`config.mk`:
```
export PLATFORM = ihp-sg13g2
export DESIGN_NAME = muldiv_unit
export DESIGN_NICKNAME = d
export VERILOG_FILES = /design/src/rtl/muldiv_unit.sv
export SDC_FILE = /design/constraint.sdc
export NUM_CORES = 1
export LEC_CHECK = 0
export BUFFER_PORTS_ARGS = -buffer_cell sg13g2_buf_4
export CORE_MARGIN = 20
export CORE_UTILIZATION = 61
export DETAILED_ROUTE_END_ITERATION = 10
export PLACE_DENSITY = 0.82
export RECOVER_POWER = 25
export SETUP_SLACK_MARGIN = 0.4
export SYNTH_ARGS = -nofsm -noshare
export SYNTH_HDL_FRONTEND = slang
export SYNTH_SLANG_ARGS = --single-unit
```
`constraint.sdc`:
```
create_clock -name clk_i -period 4.12 [get_ports clk_i]
set_input_delay 0.618 -clock clk_i [delete_from_list [all_inputs] [get_ports clk_i]]
set_output_delay 0.618 -clock clk_i [all_outputs]
set_load 0.05 [all_outputs]
```
`src/rtl/muldiv_unit.sv`:
```
// Iterative RV32M multiply/divide unit (shift-add / restoring divide).
// Divider datapath compiled only when MULDIV_DIV_EN is defined.
module muldiv_unit #(
  parameter int WIDTH = 32
) (
  input  logic             clk_i,
  input  logic             rst_ni,
  input  logic             start_i,
  input  logic             flush_i,
  input  logic [2:0]       op_i,
  input  logic [WIDTH-1:0] rs1_data_i,
  input  logic [WIDTH-1:0] rs2_data_i,
  input  logic [4:0]       rd_addr_i,
  output logic             busy_o,
  output logic             done_o,
  output logic             wr_en_o,
  output logic [4:0]       rd_addr_o,
  output logic [WIDTH-1:0] result_o
);

  typedef enum logic [1:0] {
    IDLE,
    CALC,
    DONE
  } state_e;

  state_e             state_q, state_d;
  logic [2*WIDTH-1:0] acc_q, step;
  logic [WIDTH-1:0]   opb_q;
  logic [4:0]         cnt_q;
  logic [2:0]         op_q;
  logic               neg_q;
  logic [WIDTH-1:0]   res_q, rd_res;
  logic [4:0]         rd_q;

  logic               accept, last;
  logic               s1, s2, a_neg, b_neg, neg_d;
  logic [WIDTH-1:0]   a_mag, b_mag;
  logic               fast;
  logic [WIDTH-1:0]   fast_res;
  logic [WIDTH:0]     mul_sum;
  logic [2*WIDTH-1:0] mul_step, prod;
  logic [WIDTH-1:0]   mul_res;

  assign accept = start_i && !flush_i && (state_q != CALC);
  assign last   = (cnt_q == 5'd31);

  // Operand signedness, magnitudes and result sign for a new request
  always_comb begin
    s1    = op_i[2] ? !op_i[0] : (op_i[1:0] != 2'b11);
    s2    = op_i[2] ? !op_i[0] : !op_i[1];
    a_neg = s1 && rs1_data_i[WIDTH-1];
    b_neg = s2 && rs2_data_i[WIDTH-1];
    a_mag = a_neg ? (32'd0 - rs1_data_i) : rs1_data_i;
    b_mag = b_neg ? (32'd0 - rs2_data_i) : rs2_data_i;
    if (op_i[2] && op_i[1]) neg_d = a_neg;
    else                    neg_d = a_neg ^ b_neg;
  end

`ifdef MULDIV_DIV_EN
  logic               div_ovf;
  logic [2*WIDTH:0]   div_sh;
  logic [WIDTH+1:0]   div_diff;
  logic [2*WIDTH-1:0] div_step;
  logic [WIDTH-1:0]   div_val, div_res;

  // Zero divisor and signed overflow bypass the iteration
  always_comb begin
    div_ovf  = !op_i[0] &&
               (rs1_data_i == 32'h8000_0000) &&
               (rs2_data_i == 32'hFFFF_FFFF);
    fast     = op_i[2] && ((rs2_data_i == '0) || div_ovf);
    fast_res = '0;
    if (rs2_data_i == '0)
      fast_res = op_i[1] ? rs1_data_i : 32'hFFFF_FFFF;
    else
      fast_res = op_i[1] ? 32'd0 : 32'h8000_0000;
  end

  // One restoring-divide step on {rem, quot}
  always_comb begin
    div_sh   = {acc_q, 1'b0};
    div_diff = {1'b0, div_sh[2*WIDTH:WIDTH]} - {2'b00, opb_q};
    if (div_diff[WIDTH+1])
      div_step = div_sh[2*WIDTH-1:0];
    else
      div_step = {div_diff[WIDTH-1:0], acc_q[WIDTH-2:0], 1'b1};
    div_val  = op_q[1] ? div_step[2*WIDTH-1:WIDTH]
                       : div_step[WIDTH-1:0];
    div_res  = neg_q ? (32'd0 - div_val) : div_val;
  end
`else
  // Without the divider every divide op completes at once with zero
  always_comb begin
    fast     = op_i[2];
    fast_res = '0;
  end
`endif

  // One shift-add multiply step and final sign application
  always_comb begin
    mul_sum  = {1'b0, acc_q[2*WIDTH-1:WIDTH]} +
               (acc_q[0] ? {1'b0, opb_q} : 33'd0);
    mul_step = {mul_sum, acc_q[WIDTH-1:1]};
    prod     = neg_q ? (64'd0 - mul_step) : mul_step;
    mul_res  = (op_q[1:0] == 2'b00) ? prod[WIDTH-1:0]
                                    : prod[2*WIDTH-1:WIDTH];
`ifdef MULDIV_DIV_EN
    step     = op_q[2] ? div_step : mul_step;
    rd_res   = op_q[2] ? div_res : mul_res;
`else
    step     = mul_step;
    rd_res   = op_q[2] ? 32'd0 : mul_res;
`endif
  end

  // Next-state logic
  always_comb begin
    state_d = state_q;
    unique case (state_q)
      IDLE: begin
        if (accept) state_d = fast ? DONE : CALC;
      end
      CALC: begin
        if (flush_i)   state_d = IDLE;
        else if (last) state_d = DONE;
      end
      DONE: begin
        if (accept)  state_d = fast ? DONE : CALC;
        else         state_d = IDLE;
      end
      default: state_d = IDLE;
    endcase
  end

  // State register
  always_ff @(posedge clk_i or negedge rst_ni) begin
    if (!rst_ni) state_q <= IDLE;
    else         state_q <= state_d;
  end

  // Operand capture, iteration and result register
  always_ff @(posedge clk_i or negedge rst_ni) begin
    if (!rst_ni) begin
      acc_q <= '0;
      opb_q <= '0;
      cnt_q <= '0;
      op_q  <= '0;
      neg_q <= 1'b0;
      res_q <= '0;
      rd_q  <= '0;
    end else if (accept) begin
      op_q  <= op_i;
      neg_q <= neg_d;
      rd_q  <= rd_addr_i;
      cnt_q <= '0;
      if (op_i[2]) begin
        acc_q <= {32'd0, a_mag};
        opb_q <= b_mag;
      end else begin
        acc_q <= {32'd0, b_mag};
        opb_q <= a_mag;
      end
      if (fast) res_q <= fast_res;
    end else if (state_q == CALC && !flush_i) begin
      acc_q <= step;
      cnt_q <= cnt_q + 5'd1;
      if (last) res_q <= rd_res;
    end
  end

  assign busy_o    = (state_q == CALC);
  assign done_o    = (state_q == DONE) && !flush_i;
  assign wr_en_o   = done_o && (rd_q != 5'd0);
  assign rd_addr_o = rd_q;
  assign result_o  = res_q;

endmodule

```
==> results of run 1 <==
-- critical path: stages, from the launching register on --
cell and delay, ps:
sg13g2_dfrbpq_1 250, sg13g2_buf_1 170, sg13g2_buf_1 200, sg13g2_buf_1 200
sg13g2_buf_1 180, sg13g2_buf_1 170, sg13g2_a21oi_1 60, sg13g2_or3_1 170
sg13g2_a21oi_1 100, sg13g2_nand3_1 150, sg13g2_a221oi_1 360, sg13g2_nor2_2 160
sg13g2_xnor2_1 200, sg13g2_nand4_1 150, sg13g2_buf_2 140, sg13g2_or4_1 210
sg13g2_o21ai_1 120, sg13g2_a221oi_1 100, sg13g2_o21ai_1 110
-- Yosys cell counts (all sizes together), types with 20 or more instances --
master	number	area, um2
or2	26	235.9
and2	37	337.5
nand2b	44	399.2
nor3	31	295.7
a21oi	139	1266
mux2	45	816.5
a22oi	45	488.2
xor2	79	1147
nor2b	45	408.2
a21o	20	254.0
inv	51	277.6
xnor2	109	1582
o21ai	263	2386
nand2	226	1640
dfrbpq	144	7054
nor4	28	381.0
nand3	44	399.2
nand4	22	239.5
buf	250	1998
a221oi	26	377.4
nor2	134	979.8
-- layout make-up --
class	instances	area (um2)
flip-flops and latches	144	7054
repair buffers	284	2890
inverters	51	277.6
clock inverters	16	87.09
clock buffers	49	1504
fillers	1858	11760
multi-input cells	1418	14370
-- flip-flops by register name (all words and copies together) (netlist names) --
name	cells
acc_q	64
op_q	3
opb_q	32
result_o	32
cnt_q	5
rd_addr_o	5
state_q	2
neg_q	1
-- cells by family (layout without fill, tap and decap cells) --
kind of cell / after synthesis / after routing / synth area share (%)
simple gates: 692 / 692 / 25.52
mux: 45 / 45 / 3.446
compound gates: 493 / 493 / 20.14
buf+inv: 301 / 400 / 9.603
xor+xnor: 188 / 188 / 11.52
flops: 144 / 144 / 29.77
-- metrics by stage --
| step | util [%] | cells | total power [W] |
|---|---|---|---|
| after floorplan | - | 1863 | 0.003153 |
| after global placement | 64.79 | 1895 | 0.003401 |
| after detailed placement | 64.79 | 1895 | 0.003442 |
| after CTS | 68.98 | 1960 | 0.005139 |
| after global routing | 69.01 | 1962 | 0.005377 |
| final | 69.01 | 1962 | 0.005184 |
-- metal layers --
layer,up-vias,wire [um],track usage [%],share of wire (%)
Metal1,6571,-,-,-
Metal2,6040,25540,30.24,48
Metal3,579,24990,20.94,46
Metal4,8,3194,0.3202,5.9
Metal5,-,38,0,0.071
-- power breakdown --
group,switching [W],internal (W),total [W]
clock,0.000534,0.00116,0.00170
combinational,0.000724,0.000485,0.00121
sequential,0.000173,0.00210,0.00228
total,0.00143,0.00375,0.00518
-- worst max-delay path by stage --
stage	slack (ps)	to	start	depth (start not counted)
floorplan	1480	opb_q[29]	rs1_data_i[0]	15
global placement	1030	result_o[31]	acc_q[0]	17
detailed placement	890	result_o[31]	acc_q[0]	18
CTS	820	result_o[31]	acc_q[0]	18
global route	460	result_o[30]	acc_q[0]	19
finish	770	result_o[31]	acc_q[0]	18
-- timing repair --
action	4_1_cts	5_1_grt
hold buffers	0	0
endpoints found under the hold margin	0	0
endpoints found under the setup margin	0	2
setup buffers	0	2
==> results summary, run 1 <==
The flow ran to the end, but the final reports show violations. The final reports fail on max-fanout violations. The region available for standard cell placement spans 37940 um2. The library cell used as clock root buffer is sg13g2_buf_8. At the worst endpoint, the arrival time is 3580 ps. The number of hold violations in the final report came out at 0. The flip-flop and latch count after synthesis came out at 144. Summed over all cells, the static leakage comes to 906.1 nW. The startpoint identified for the worst register-to-register timing path is acc_q[0]. The number of top-level pins is 116. The library cells used most frequently in the layout, excluding fill and tap cells, are sg13g2_o21ai_1, sg13g2_nand2_1, sg13g2_buf_1, sg13g2_dfrbpq_1, sg13g2_a21oi_1. The number of well taps came out at 0.

The worst setup path is launched from a register. For this run the aggregate overflow at the end of global routing stands at 0. The first global-routing pass estimated 84020 um of wire. The origin of the worst min-delay path is result_o[12]. Synthesis instantiated 34 different standard cells from the library. The final HPWL from detailed placement is 42370 um. The slew at the pin closest to its max-slew limit is 470.9 ps.

The worst hold path belongs to the class register to register. TritonCTS built the clock tree. The top fanout value on the critical path is 8. The post-cts sizing count came out at 0. The number of instances in the synthesized netlist came out at 1863.

Setup violations remaining at the end of the flow were counted as 0. The detail-routed net length per standard cell came out at 27.40 um. The path with the worst hold slack has its endpoint at result_o[12]. Entering global routing, the biggest net connects 17 pins. The average vias per placed instance is 6.727. The portion of the post-synthesis area used by sequential elements is 29.77%. The starting DRC count in detailed routing came out at 918. The count of yosys warnings during synthesis is 1.

The mean cell area of the mapped netlist came out at 12.72 um2. The die height came out at 237.1 um. The insertion delay of the later-clocked pin in the worst-skew pair came out at 390 ps. The headroom to the max-slew limit is 81.22%.

The count of nets left with antenna violations after detail routing is 0. The floorplan step defined a die boundary enclosing 56210 um2. The max-fanout violation count is 1. The routed via count came out at 13200. The number of clock buffers added by TritonCTS is 49.

The count of antenna diodes in the layout came out at 0. The clock arrives with 34.50 ps of skew. The effective utilization at floorplan came out at 62.46%.

The post-route worst setup slack came out at 766.4 ps. The most used flip-flop cell after synthesis is sg13g2_dfrbpq_1. The tightest hold path in the finished design has a slack of 281.7 ps. After detailed routing, the number of remaining DRC violations is 0. The routability congestion estimate from global placement is 0.5678. The worst hold path depth came out at 2.

Derived from the worst setup path, the maximum achievable clock frequency is 298.2 MHz. The required time at the endpoint of the critical path came out at 4350 ps. The endpoint class of the critical path is a register. The horizontal die dimension came out at 237.1 um. The path depth of the worst reg2reg path is 18. In the final design database the tool counted 2024 nets.

The worst path in the final design needs a cycle of 3354 ps, including I/O delays and setup. The final standard cell area without fillers came out at 26180 um2. Input and output buffers added on the ports amount to 115. The layout overhead on the synthesized area is 10.48%. The via count of the first global-routing pass came out at 12770. The total track usage came out at 12.63%. The number of search-and-repair iterations in the first detailed-routing pass is 5. The power density over cell area is 198.0 nW/um2. The fraction of final layout cells sized beyond drive strength 1 is 9.021%. The routed wire length is 53760 um. The slack of the worst reg-to-reg path is 770 ps. At the placement stage, the worst setup path has a slack of 889.0 ps.

In this run the critical register-to-register path is captured at result_o[31]. The number of pins with negative max-slew slack in the final report is 0. The category of the most critical setup path is register to register. The CTS clock-pin slew for the worst setup and hold paths came out at 30 ps.

The clock sink total came out at 144. The share of the clock period used by the worst path came out at 81.40%. The row count came out at 51.

The total number of H-tree levels is 5. When the netlist entered floorplanning its net count stood at 1939. Across the VDD grid, the largest voltage drop is 4.650 mV. The number of antenna violations at the first check in global routing came out at 0.

The total standard cell area after synthesis came out at 23700 um2. Adding up every negative setup slack in the final design gives 0 ps. The clock passes through at most 3 buffers. Setup repair after global routing left no endpoint under its margin. The max capacitance violation total is 0. The total cell area at the placement stage is 24580 um2.

The library cell used most frequently in the layout, excluding fill and tap cells, is sg13g2_o21ai_1.
Power figures use the tool's default switching activity.
==> run 2, diff against run 1 <==
CORE_UTILIZATION = 56   (was 61)
PLACE_DENSITY = 0.79   (was 0.82)
clock period = 2.9 ns   (was 4.12 ns; I/O delays follow)
==> results summary, run 2 (synthesis results as in run 1) <==
The data arrival time of the critical path came out at 3100 ps. For this run, global-route usage on Metal2 was measured as 30.63%. The number of search-and-repair iterations in the first detailed-routing pass is 4. The first-pass GRT wire length came out at 89700 um. After detailed placement, the design holds a cell count of 1943. The worst supply voltage drop on vdd is 6.577 mV. The starting DRC count in detailed routing came out at 1258. The number of pins with negative max-slew slack in the final report came out at 0. The post-layout utilization of the core came out at 68.59%. The CTS clock-pin slew for the worst setup and hold paths is 30 ps. The total track usage is 12.47%.

The count of unresolved DRC violations after routing is 0. The average vias per placed instance is 6.677. The total global routing overflow is 0.

The layout overhead on the synthesized area is 19.14%. Global routing consumed, on the Metal4 layer, 0.7120% of the routing resources. The number of well taps is 0.

The headroom to the max-slew limit is 75.67%. The area of the core region is 41160 um2. The die height came out at 245.7 um. The most used routing layer in global routing is Metal2. At the pin with the least slew margin, the transition time is 609.9 ps. The critical path is of the register to register type. The total cell area at the placement stage came out at 24970 um2. The final reports fail on max-fanout violations. The clock sink total is 144.

The largest buffer count on any clock path is 3. In the layout the commonest cells are sg13g2_buf_1, sg13g2_o21ai_1, sg13g2_nand2_1, sg13g2_a21oi_1, sg13g2_nor2_1. Summed over all cells, the static leakage comes to 1009 nW. The final standard cell area without fillers is 28230 um2.

The Metal3 routing resource usage after global routing is 19.77%. The number of top-level pins is 116. The register with the most flip-flops is acc_q.

The routability congestion estimate from global placement came out at 0.5572. Of all nets on the critical path, the largest fanout is 4. Power spread over the standard cell area amounts to 270.5 nW/um2. The clock reaches the later pin of the worst-skew pair after 380 ps. The timing-limited maximum frequency is 349.9 MHz.

The quantity of I/O buffers inserted on ports came out at 115. The final-layout setup total negative slack is 0 ps. The final HPWL from detailed placement came out at 44310 um. The endpoint class of the critical path is a register. The required time at the endpoint of the critical path came out at 3140 ps. The routed wire length is 60460 um. The share of the clock period used by the worst path came out at 98.55%. The detail-routed net length per standard cell is 27.81 um. The min-delay analysis places its worst path in the category input port to register. The row count is 53. The number of antenna violations at the first check in global routing came to 0.

The library cell used most frequently in the layout, excluding fill and tap cells, is sg13g2_buf_1. Setup repair after global routing could not meet its margin everywhere. The max-fanout violation count came out at 1. The total clock buffers created by CTS came out at 49. For this block, the via count after detailed routing is 14520. The clock tree synthesis step divided the H-tree into 5 levels.

The floorplan step set the die width to 245.7 um. The run finished, with violations left. The delay of the slowest cell on the worst path is 240 ps. The minimum clock period after layout is 2858 ps.

The via count of the first global-routing pass is 13230. The worst setup path is launched from a register. The total die area came out at 60370 um2.

The final setup violation count is 0. The number of standard cells in the layout, taps in and fillers out is 2174. The register with the most flip-flops in the layout has 64 of them. By instance count, the cell type seen most on the critical path is sg13g2_buf_1.

The effective utilization at floorplan is 57.57%. On the critical path, the stage with the largest delay is an instance of sg13g2_or4_1. The root buffer cell chosen for the clock tree is sg13g2_buf_8. The setup skew after layout came out at 9.088 ps. The CTS tree is built.

The count of nets left with antenna violations once routing finished came out at 0. The maximum number of pins on one net before global-route repair came out at 17. The fraction of final layout cells sized beyond drive strength 1 came out at 13.11%.

Across the run, the number of max-cap violations was 0. The net count of the finished layout came out at 2236. The number of hold violations in the final report is 0. The count of antenna diodes in the layout is 0.
-- run 2: cell types whose count changed in the layout (fill, tap and decap cells not counted), moves of 6 or more --
cell and change:
sg13g2_buf_8 +9, sg13g2_a21oi_1 -7, sg13g2_dfrbpq_1 -20, sg13g2_nand2_2 +6
sg13g2_buf_1 +156, sg13g2_nor4_1 -7, sg13g2_dfrbpq_2 +20, sg13g2_a21oi_2 +7
sg13g2_buf_2 +43, sg13g2_nand2_1 -6, sg13g2_nor4_2 +7
-- run 2: routing by layer --
| metal | vias up | wire length, um |
|---|---|---|
| Metal5 | - | 93 |
| Metal4 | 20 | 5310 |
| Metal3 | 858 | 26960 |
| Metal2 | 6646 | 28110 |
| Metal1 | 6992 | - |
-- run 2: final timing paths --
path / from / end / slack, ps / depth (start not counted)
min in group asynchronous: rst_ni / opb_q[8] / 360 / 1
hold reg to reg: result_o[13] / result_o[13] / 280 / 2
hold / removal: flush_i / state_q[0] / 210 / 2
setup reg to reg: acc_q[8] / result_o[0] / 40 / 29
setup / recovery: acc_q[8] / result_o[0] / 40 / 29
max in group asynchronous: rst_ni / acc_q[40] / 1690 / 4
-- run 2: area by class of cell --
type                            count  area (um2)
Timing Repair Buffer              496        4714
Sequential cell                   144        7091
Multi-Input combinational cell   1418       14560
Clock buffer                       49        1504
Fill cell                        1973       12930
Clock inverter                     16       87.09
Inverter                           51       279.4
-- run 2: stage by stage --
| step | power (W) | hold WS [ps] | setup WS, ps |
|---|---|---|---|
| after global placement | 0.004911 | 276.0 | 173.2 |
| final | 0.007636 | 210.8 | 42.09 |
| after detailed placement | 0.004962 | 280.5 | 93.51 |
| after global routing | 0.007901 | 176.5 | -102.3 |
| after floorplan | 0.004479 | 282.6 | 409.0 |
| after CTS | 0.007431 | 192.3 | 375.4 |
-- run 2: worst max-delay path, delay by kind of cell (launching register included) --
kind / cells / cell delay [ps]
DFF: 1 / 200
and+or+nand+nor: 6 / 810
buffers and inverters: 20 / 1460
xor gates and xnor gates: 1 / 100
AOI/OAI and AO/OA: 2 / 150
-- run 2: where the power goes --
part	switching, W	internal [W]
combinational	0.00113	0.000815
clock	0.000768	0.00165
sequential	0.000264	0.00300
total	0.00217	0.00547
-- run 2: repair_timing --
action / in CTS / in global routing
pin swaps: 46 / 56
setup endpoints to repair: 23 / 42
gates resized for setup: 38 / 58
hold buffers: 0 / 0
setup buffers: 103 / 63
cloned: 0 / 0
